$ cat src/rtl/local_mem_arbiter_pkg.sv
// Shared types and defaults for the local memory arbiter.
package local_mem_arbiter_pkg;

    // Default number of consecutive port-1 denials before it is forced through.
    localparam int LOCAL_MEM_ARB_MAX_WAIT = 4;

    typedef enum logic {
        ARB    = 1'b0,
        LOCKED = 1'b1
    } arb_state_t;

    typedef struct packed {
        logic [29:0] addr;
        logic [3:0]  be;
        logic [31:0] wdata;
        logic        re;
    } local_mem_req_t;

endpackage

$ cat src/rtl/local_mem_arbiter_starve.sv
// Saturating count of consecutive cycles a port-1 request has been denied.
// force_grant tells the arbiter the bound has been reached.
module lm_starve_counter
    import local_mem_arbiter_pkg::*;
#(
    parameter int MAX_WAIT = LOCAL_MEM_ARB_MAX_WAIT
) (
    input  logic       clk,
    input  logic       rst,
    input  logic       req,
    input  logic       gnt,
    output logic [3:0] cnt,
    output logic       force_grant
);

    localparam logic [3:0] MAX_CNT = 4'(MAX_WAIT);

    // Count denied cycles, saturate at the bound, clear on grant or withdrawn request.
    always_ff @(posedge clk) begin
        if (rst) begin
            cnt <= 4'd0;
        end else if (req && !gnt) begin
            if (cnt != MAX_CNT) begin
                cnt <= cnt + 4'd1;
            end
        end else begin
            cnt <= 4'd0;
        end
    end

    // Bound reached: the arbiter must serve port 1 when it next can.
    always_comb begin
        force_grant = (cnt == MAX_CNT);
    end

endmodule

$ cat src/rtl/local_mem_arbiter.sv
// Two-port arbiter for a single-port, one-cycle-latency local memory.
// Handshake: an access is accepted in any cycle where pX_req and pX_gnt are
// both high; gnt is combinational from req and registered state, and the
// requester must hold addr/be/wdata stable until it sees gnt.
// Port 0 has priority and may lock the memory for one extra cycle (AMO
// write-back); port 1 is forced through after MAX_WAIT denials.
module local_mem_arbiter
    import local_mem_arbiter_pkg::*;
#(
    parameter int MAX_WAIT = LOCAL_MEM_ARB_MAX_WAIT
) (
    input  logic        clk,
    input  logic        rst,
    input  logic        p0_req,
    input  logic        p0_lock,
    input  logic        p0_re,
    input  logic [29:0] p0_addr,
    input  logic [3:0]  p0_be,
    input  logic [31:0] p0_wdata,
    output logic        p0_gnt,
    output logic [31:0] p0_rdata,
    output logic        p0_rvalid,
    input  logic        p1_req,
    input  logic        p1_re,
    input  logic [29:0] p1_addr,
    input  logic [3:0]  p1_be,
    input  logic [31:0] p1_wdata,
    output logic        p1_gnt,
    output logic [31:0] p1_rdata,
    output logic        p1_rvalid,
    output logic [29:0] mem_addr,
    output logic        mem_en,
    output logic [3:0]  mem_be,
    output logic [31:0] mem_wdata,
    input  logic [31:0] mem_rdata,
    output arb_state_t  state_dbg,
    output logic [3:0]  wait_cnt_dbg
);

    arb_state_t     state;
    arb_state_t     state_nxt;
    local_mem_req_t req0;
    local_mem_req_t req1;
    local_mem_req_t sel;
    logic [3:0]     wait_cnt;
    logic           force_p1;
    logic           owner;
    logic           rd_pend;

    assign req0 = '{addr: p0_addr, be: p0_be, wdata: p0_wdata, re: p0_re};
    assign req1 = '{addr: p1_addr, be: p1_be, wdata: p1_wdata, re: p1_re};

    lm_starve_counter #(
        .MAX_WAIT(MAX_WAIT)
    ) u_starve (
        .clk        (clk),
        .rst        (rst),
        .req        (p1_req),
        .gnt        (p1_gnt),
        .cnt        (wait_cnt),
        .force_grant(force_p1)
    );

    // Arbitration state register.
    always_ff @(posedge clk) begin
        if (rst) begin
            state <= ARB;
        end else begin
            state <= state_nxt;
        end
    end

    // Grant decision and next state; nothing is granted while in reset.
    always_comb begin
        p0_gnt    = 1'b0;
        p1_gnt    = 1'b0;
        state_nxt = state;
        if (!rst) begin
            case (state)
                ARB: begin
                    if (p1_req && force_p1) begin
                        p1_gnt = 1'b1;
                    end else if (p0_req) begin
                        p0_gnt = 1'b1;
                    end else if (p1_req) begin
                        p1_gnt = 1'b1;
                    end
                    if (p0_gnt && p0_lock) begin
                        state_nxt = LOCKED;
                    end
                end
                LOCKED: begin
                    // Lock input is ignored here so a lock spans exactly one cycle.
                    p0_gnt    = p0_req;
                    state_nxt = ARB;
                end
                default: begin
                    state_nxt = ARB;
                end
            endcase
        end
    end

    // Memory mux: granted port drives the memory; idle cycles present port 0 with no writes.
    always_comb begin
        sel       = p1_gnt ? req1 : req0;
        mem_en    = p0_gnt | p1_gnt;
        mem_addr  = sel.addr;
        mem_wdata = sel.wdata;
        mem_be    = mem_en ? sel.be : 4'd0;
    end

    // Remember which port owns the read data returning next cycle.
    always_ff @(posedge clk) begin
        if (rst) begin
            rd_pend <= 1'b0;
            owner   <= 1'b0;
        end else begin
            rd_pend <= (p0_gnt && p0_req && p0_re) || (p1_gnt && p1_req && p1_re);
            owner   <= p1_gnt;
        end
    end

    // Route read data; a reset cycle drops any response still in flight.
    always_comb begin
        p0_rdata     = mem_rdata;
        p1_rdata     = mem_rdata;
        p0_rvalid    = rd_pend && !owner && !rst;
        p1_rvalid    = rd_pend && owner && !rst;
        state_dbg    = state;
        wait_cnt_dbg = wait_cnt;
    end

endmodule

$ cat config.mk
export PLATFORM = ihp-sg13g2
export DESIGN_NAME = local_mem_arbiter
export DESIGN_NICKNAME = d
export VERILOG_FILES = /design/src/rtl/local_mem_arbiter_pkg.sv /design/src/rtl/local_mem_arbiter_starve.sv /design/src/rtl/local_mem_arbiter.sv
export SDC_FILE = /design/constraint.sdc
export NUM_CORES = 1
export LEC_CHECK = 0
export BUFFER_PORTS_ARGS = -buffer_cell sg13g2_buf_1
export CELL_PAD_IN_SITES_DETAIL_PLACEMENT = 1
export CELL_PAD_IN_SITES_GLOBAL_PLACEMENT = 2
export CORE_MARGIN = 24
export CORE_UTILIZATION = 11
export CTS_CLUSTER_DIAMETER = 60
export DETAILED_ROUTE_END_ITERATION = 12
export GPL_ROUTABILITY_DRIVEN = 0
export GPL_TIMING_DRIVEN = 0
export HOLD_SLACK_MARGIN = 0.12
export PLACE_DENSITY = 0.73
export SLEW_MARGIN = 20
export SYNTH_ARGS = -nofsm -noshare
export SYNTH_HDL_FRONTEND = slang
export SYNTH_SLANG_ARGS = --single-unit
$ cat constraint.sdc
create_clock -name clk -period 1.25 [get_ports clk]
set_input_delay 0.25 -clock clk [delete_from_list [all_inputs] [get_ports clk]]
set_output_delay 0.25 -clock clk [all_outputs]
set_load 0.005 [all_outputs]
==> impl_metrics.env, run 1 <==
export IMPL_rows=41
export IMPL_postSynthAreaPerCell_um2=14.3
export IMPL_nets=668
export IMPL_path_max_fanout=8
export IMPL_ant_nets=0
export IMPL_synth_top_area_cell="mux2_1"
export IMPL_drt_iter0_markers=44
export IMPL_yosys_cell_types_count=23
export IMPL_diodes=0
export IMPL_cts_tree="built"
export IMPL_drc=0
export IMPL_worst_slew_pin_slew_ns=0.156
export IMPL_slew_viol_final=0
export IMPL_ys_ff_latch=7
export IMPL_place_area_um2=4850
export IMPL_postLayoutSetupSlackWorst_ns=-0.197
export IMPL_vias_per_cell=4.61
export IMPL_detailed_place_hpwl_um=16800
export IMPL_yosysWarnings=1
export IMPL_vias=2285
export IMPL_stdcell_count=496
export IMPL_pwr_share_seq=0.272
export IMPL_fillers=1924
export IMPL_clkTransAtPathRegs_ns=0.02
export IMPL_grt_usage=0.0520
export IMPL_critical_path_class="reg2out"
export IMPL_drt_metal2_wl_um=9580
export IMPL_syn_area_um2=2730
export IMPL_final_util=0.223
export IMPL_cts_buffer_depth=2
export IMPL_wl_metal3_um=8170
export IMPL_seq_area_frac_synth=0.126
export IMPL_die_width_um=206
export IMPL_setup_viol_count_final=64
export IMPL_core_area_um2=24400
export IMPL_nWellTaps=0
export IMPL_p_per_area_nw_per_um2=213
export IMPL_grt_overflow_total=0
export IMPL_post_drt_wl_per_cell_um=35.9
export IMPL_synthTopCellsByArea="mux2_1 (39%), buf_1 (17%), dfrbpq_1 (13%)"
export IMPL_p_total_uw=1160
export IMPL_cts_inserted_buffers=3
export IMPL_crit_path_end_kind="primary output"
export IMPL_grt_start_max_net_pins=9
export IMPL_start_util=0.112
export IMPL_drive_above_1_share=0.188
export IMPL_hold_viol=0
export IMPL_start_kind="flip-flop"
export IMPL_worstPathArrival_ns=1.20
export IMPL_max_freq_ghz=0.691
export IMPL_pin_count=311
export IMPL_switchingPower_uw=302
export IMPL_drv_cap=0
export IMPL_violations="negative setup slack"
export IMPL_cts_sinks=7
export IMPL_post_route_min_period_ns=1.45
export IMPL_p_int_uw=856
export IMPL_ir_worst_vdd_uv=6990
export IMPL_die_h_um=206
export IMPL_drv_fanout=0
export IMPL_htree_levels=1
export IMPL_outcome="complete, but fails checks"
export IMPL_required_ns=1.00
export IMPL_first_pass_iters=4
export IMPL_grt_pass1_wl_um=23300
export IMPL_io_buffers=277
export IMPL_cts_root_buf="buf_8"
export IMPL_netlist_area_leader_share=0.392
export IMPL_power_frac_clock=0.215
export IMPL_combPwrFrac=0.512
export IMPL_place_inst=483
export IMPL_leakage_uw=1.18
export IMPL_die_area_um2=42300
export IMPL_rsz0062_at_grt="true"
export IMPL_stdcell_area_um2=5440
export IMPL_top_layer="Metal4"
export IMPL_metal4_length_um=68
export IMPL_slew_headroom=0.938
export IMPL_area_growth_pct=99.1
export IMPL_hp_class="in2reg"
export IMPL_clkLatencyLatePin_ns=0.12
export IMPL_fin_skew_ns=0.000229
export IMPL_drt_wl_total_um=17800
export IMPL_syn_inst=191
export IMPL_antenna_found_initial=0
export IMPL_grt_pass1_vias=2511
export IMPL_fin_crit_sh=1.16
export IMPL_netSwitchingFraction=0.261
stage by stage:
stage                     hold slack, ns  setup slack, ns  TNS (ns)
after global routing               0.317           -0.281    -15.95
after detailed placement           0.355            -1.14    -65.57
final                              0.306           -0.197    -10.77
after global placement             0.342           -0.230    -11.01
after CTS                          0.307           -0.273    -15.58
after floorplan                    0.320           0.0136         0
placed cells by master (no fill, tap or decap), types with 2 or more instances in the layout:
| master | count |
|---|---|
| buf_16 | 14 |
| a21oi_1 | 6 |
| nand3_1 | 13 |
| nand2_1 | 2 |
| inv_1 | 5 |
| xnor2_1 | 2 |
| buf_2 | 59 |
| mux2_1 | 59 |
| dfrbpq_1 | 3 |
| dfrbpq_2 | 4 |
| nor2b_2 | 2 |
| buf_1 | 291 |
| nor2_1 | 6 |
| buf_8 | 7 |
| nor3_1 | 3 |
| tiehi | 7 |
| mux2_2 | 3 |
metal layers:
layer,vias to the layer above,GRT usage
Metal1,1200,-
Metal2,1071,0.127
Metal3,14,0.0853
Metal4,0,0
Metal5,-,0
worst paths after layout:
path                         from         endpoint  slack (ns)  cells after the start
setup / recovery  u_starve.cnt[2]    mem_wdata[30]       -0.20                      8
hold reg to reg   u_starve.cnt[0]  u_starve.cnt[0]        0.31                      1
hold / removal              p1_re          rd_pend        0.31                      3
setup reg to reg  u_starve.cnt[1]  u_starve.cnt[0]        0.30                      5
sequential cells by signal (all words and copies together) (netlist names):
register and cells:
u_starve.cnt 4, state_dbg 1, owner 1, rd_pend 1
synth_stat cells:
| cell | count |
|---|---|
| nand2b_1 | 1 |
| buf_8 | 3 |
| mux2_1 | 59 |
| nor2b_2 | 1 |
| and2_1 | 1 |
| tiehi | 1 |
| a21o_1 | 1 |
| and3_1 | 2 |
| nor2_2 | 1 |
| xor2_1 | 1 |
| nor2_1 | 6 |
| nor3_1 | 3 |
| buf_16 | 6 |
| xnor2_1 | 2 |
| nor2b_1 | 2 |
| inv_1 | 4 |
| dfrbpq_1 | 7 |
| nand2_1 | 2 |
| a21oi_1 | 6 |
| a21o_2 | 1 |
| nand3_1 | 13 |
| buf_1 | 65 |
| mux2_2 | 3 |
power by group through the flow:
stage / clock (uW) / combinational (uW) / sequential (uW)
finish: 250 / 594 / 315
global route: 262 / 645 / 316
CTS: 254 / 594 / 315
detailed placement: 0 / 534 / 317
global placement: 0 / 515 / 317
floorplan: 0 / 240 / 316
cell type report:
class                           count  area [um2]  share of cell area
Clock buffer                        3        70.8              0.0130
Timing Repair Buffer              297        2620               0.482
Multi-Input combinational cell    105        1550               0.285
Clock inverter                      1        5.44             0.00100
Tie cell                            7        50.8             0.00934
Sequential cell                     7         350              0.0644
Inverter                            4        21.8             0.00400
Buffer                             72         767               0.141
cells by family (layout without fill, tap and decap cells):
group | Yosys count | after routing | synth area share
xor+xnor | 3 | 3 | 0.0159
simple gates | 32 | 32 | 0.106
flops | 7 | 7 | 0.126
mux | 62 | 62 | 0.414
compound gates | 8 | 8 | 0.0299
buf+inv | 78 | 377 | 0.306
other cells | 1 | 7 | 0.00266
worst max-delay path, cell delays in order (launching register included):
cell and delay, ns:
dfrbpq_2 0.18, nor2b_2 0.11, a21o_2 0.12, and3_2 0.16, buf_16 0.11, buf_16 0.08
buf_16 0.07, mux2_1 0.16, buf_2 0.09
repair_timing:
item                       CTS  global route
pin swaps                    4             1
setup endpoints to repair   68            68
resized for setup           87            14
setup buffers                8             4
hold buffers                 0             0
No activity file was read; power rests on OpenSTA's default activity.
==> run 2: changes to the inputs <==
Settings changed: TNS_END_PERCENT set to 50.
==> impl_metrics.env, run 2 (same netlist as run 1, synthesis figures left out) <==
export IMPL_antenna_found_initial=0
export IMPL_die_width_um=206
export IMPL_grt_overflow_total=0
export IMPL_p_int_uw=847
export IMPL_hp_class="reg2reg"
export IMPL_cts_root_buf="buf_8"
export IMPL_final_common_cell="buf_1"
export IMPL_ant_nets=0
export IMPL_path_max_fanout=8
export IMPL_core_area_um2=24400
export IMPL_slew_headroom=0.937
export IMPL_drv_fanout=0
export IMPL_diodes=0
export IMPL_start_util=0.112
export IMPL_clkTransAtPathRegs_ns=0.02
export IMPL_largest_register="u_starve.cnt"
export IMPL_stdcell_area_um2=5350
export IMPL_post_drt_wl_per_cell_um=36.0
export IMPL_drt_iter0_markers=49
export IMPL_wl_metal3_um=8170
export IMPL_drive_above_1_share=0.184
export IMPL_critical_path_class="reg2out"
export IMPL_rsz0062_at_grt="true"
export IMPL_die_area_um2=42300
export IMPL_dp_slack_ns=-1.14
export IMPL_slew_viol_final=0
export IMPL_rows=41
export IMPL_final_util=0.219
export IMPL_grt_pass1_wl_um=23300
export IMPL_detailed_place_hpwl_um=16800
export IMPL_required_ns=1.00
export IMPL_cts_inserted_buffers=3
export IMPL_regToRegSetupSlack_ns=0.30
export IMPL_first_pass_iters=4
export IMPL_drt_metal2_wl_um=9530
export IMPL_cts_buffer_depth=2
export IMPL_clkLatencyLatePin_ns=0.12
export IMPL_nets=666
export IMPL_vias_per_cell=4.62
export IMPL_htree_levels=1
export IMPL_fin_skew_ns=0.000599
export IMPL_pin_count=311
export IMPL_metal4_length_um=69
export IMPL_min_to="u_starve.cnt[0]"
export IMPL_nWellTaps=0
export IMPL_violations="negative setup slack"
export IMPL_postLayoutSetupSlackWorst_ns=-0.196
export IMPL_worst_slew_pin_slew_ns=0.157
export IMPL_r2r_start="u_starve.cnt[1]"
export IMPL_die_h_um=206
export IMPL_drt_wl_total_um=17800
export IMPL_hold_start="u_starve.cnt[0]"
export IMPL_ff2ff_path_depth=5
export IMPL_cts_sinks=7
export IMPL_switchingPower_uw=300
export IMPL_cts_tree="built"
export IMPL_drv_cap=0
export IMPL_area_growth_pct=96.1
export IMPL_final_cell_mix="buf_1 (291), buf_2 (60), mux2_1 (59)"
export IMPL_outcome="complete, but fails checks"
export IMPL_ir_worst_vdd_uv=6890
export IMPL_power_frac_clock=0.217
export IMPL_setup_tns_ns=-10.61
export IMPL_p_per_area_nw_per_um2=214
export IMPL_combPwrFrac=0.508
export IMPL_setup_viol_count_final=62
export IMPL_fin_crit_sh=1.16
export IMPL_grt_start_max_net_pins=9
export IMPL_pwr_share_seq=0.275
export IMPL_max_freq_ghz=0.692
export IMPL_place_area_um2=4850
export IMPL_drc=0
export IMPL_hold_viol=0
export IMPL_place_inst=483
export IMPL_leakage_uw=1.18
export IMPL_r2r_end="u_starve.cnt[0]"
export IMPL_io_buffers=277
export IMPL_largest_reg_flops=4
export IMPL_stdcell_count=494
export IMPL_crit_path_end_kind="primary output"
export IMPL_start_kind="flip-flop"
export IMPL_hold_buffers=0
export IMPL_vias=2284
export IMPL_grt_pass1_vias=2508
export IMPL_worstPathArrival_ns=1.20
export IMPL_netSwitchingFraction=0.261
export IMPL_post_route_min_period_ns=1.45
export IMPL_min_path_cells=1
export IMPL_grt_usage=0.0520
## run 2: changes by cell type in the layout (fill, tap and decap cells not counted)
cell and delta:
buf_16 -1, buf_2 +1, buf_8 -2
## run 2: worst max-delay path by stage
stage	depth (start not counted)	from	slack, ns	to
6_report	8	u_starve.cnt[2]	-0.20	mem_wdata[30]
5_1_grt	8	u_starve.cnt[2]	-0.28	mem_addr[6]
4_1_cts	9	u_starve.cnt[2]	-0.27	mem_addr[2]
3_5_place_dp	12	p0_req	-1.14	mem_wdata[13]
3_3_place_gp	6	p1_req	-0.23	mem_be[1]
2_1_floorplan	7	u_starve.cnt[2]	0.01	mem_addr[0]
## run 2: repair_timing
item / in CTS / in global routing
setup endpoints to repair: 68 / 68
resized for setup: 86 / 10
pin swaps: 3 / 2
setup buffers: 7 / 3
## run 2: stage by stage
step           hold WS, ns  power, uW
4_1_cts              0.307       1160
2_1_floorplan        0.320        556
5_1_grt              0.317       1210
3_3_place_gp         0.342        832
3_5_place_dp         0.355        850
6_report             0.306       1150
## run 2: area by class of cell
| class | instances | area [um2] |
|---|---|---|
| flip-flops and latches | 7 | 350 |
| tie cells | 7 | 50.8 |
| plain buffers | 72 | 767 |
| inverters | 4 | 21.8 |
| clock buffers | 3 | 70.8 |
| repair buffers | 295 | 2540 |
| clock inverters | 1 | 5.44 |
| multi-input cells | 105 | 1550 |
| fillers | 1930 | 19000 |
## run 2: power groups by stage
stage          combinational, uW  clock [uW]  sequential (uW)
3_3_place_gp                 515           0              317
4_1_cts                      592         254              315
2_1_floorplan                240           0              316
6_report                     583         249              315
5_1_grt                      634         262              316
3_5_place_dp                 534           0              317
## run 2: critical path: stages (launching register included)
cell	delay (ns)
dfrbpq_2	0.18
nor2b_2	0.11
a21o_2	0.12
and3_2	0.16
buf_16	0.11
buf_16	0.08
buf_16	0.07
mux2_1	0.16
buf_2	0.09
## run 2: per-layer routing
layer,vias to the layer above,global-route usage,part of all wire
Metal4,0,0,0.0039
Metal5,-,0,0
Metal3,14,0.0855,0.46
Metal2,1074,0.127,0.54
Metal1,1196,-,-
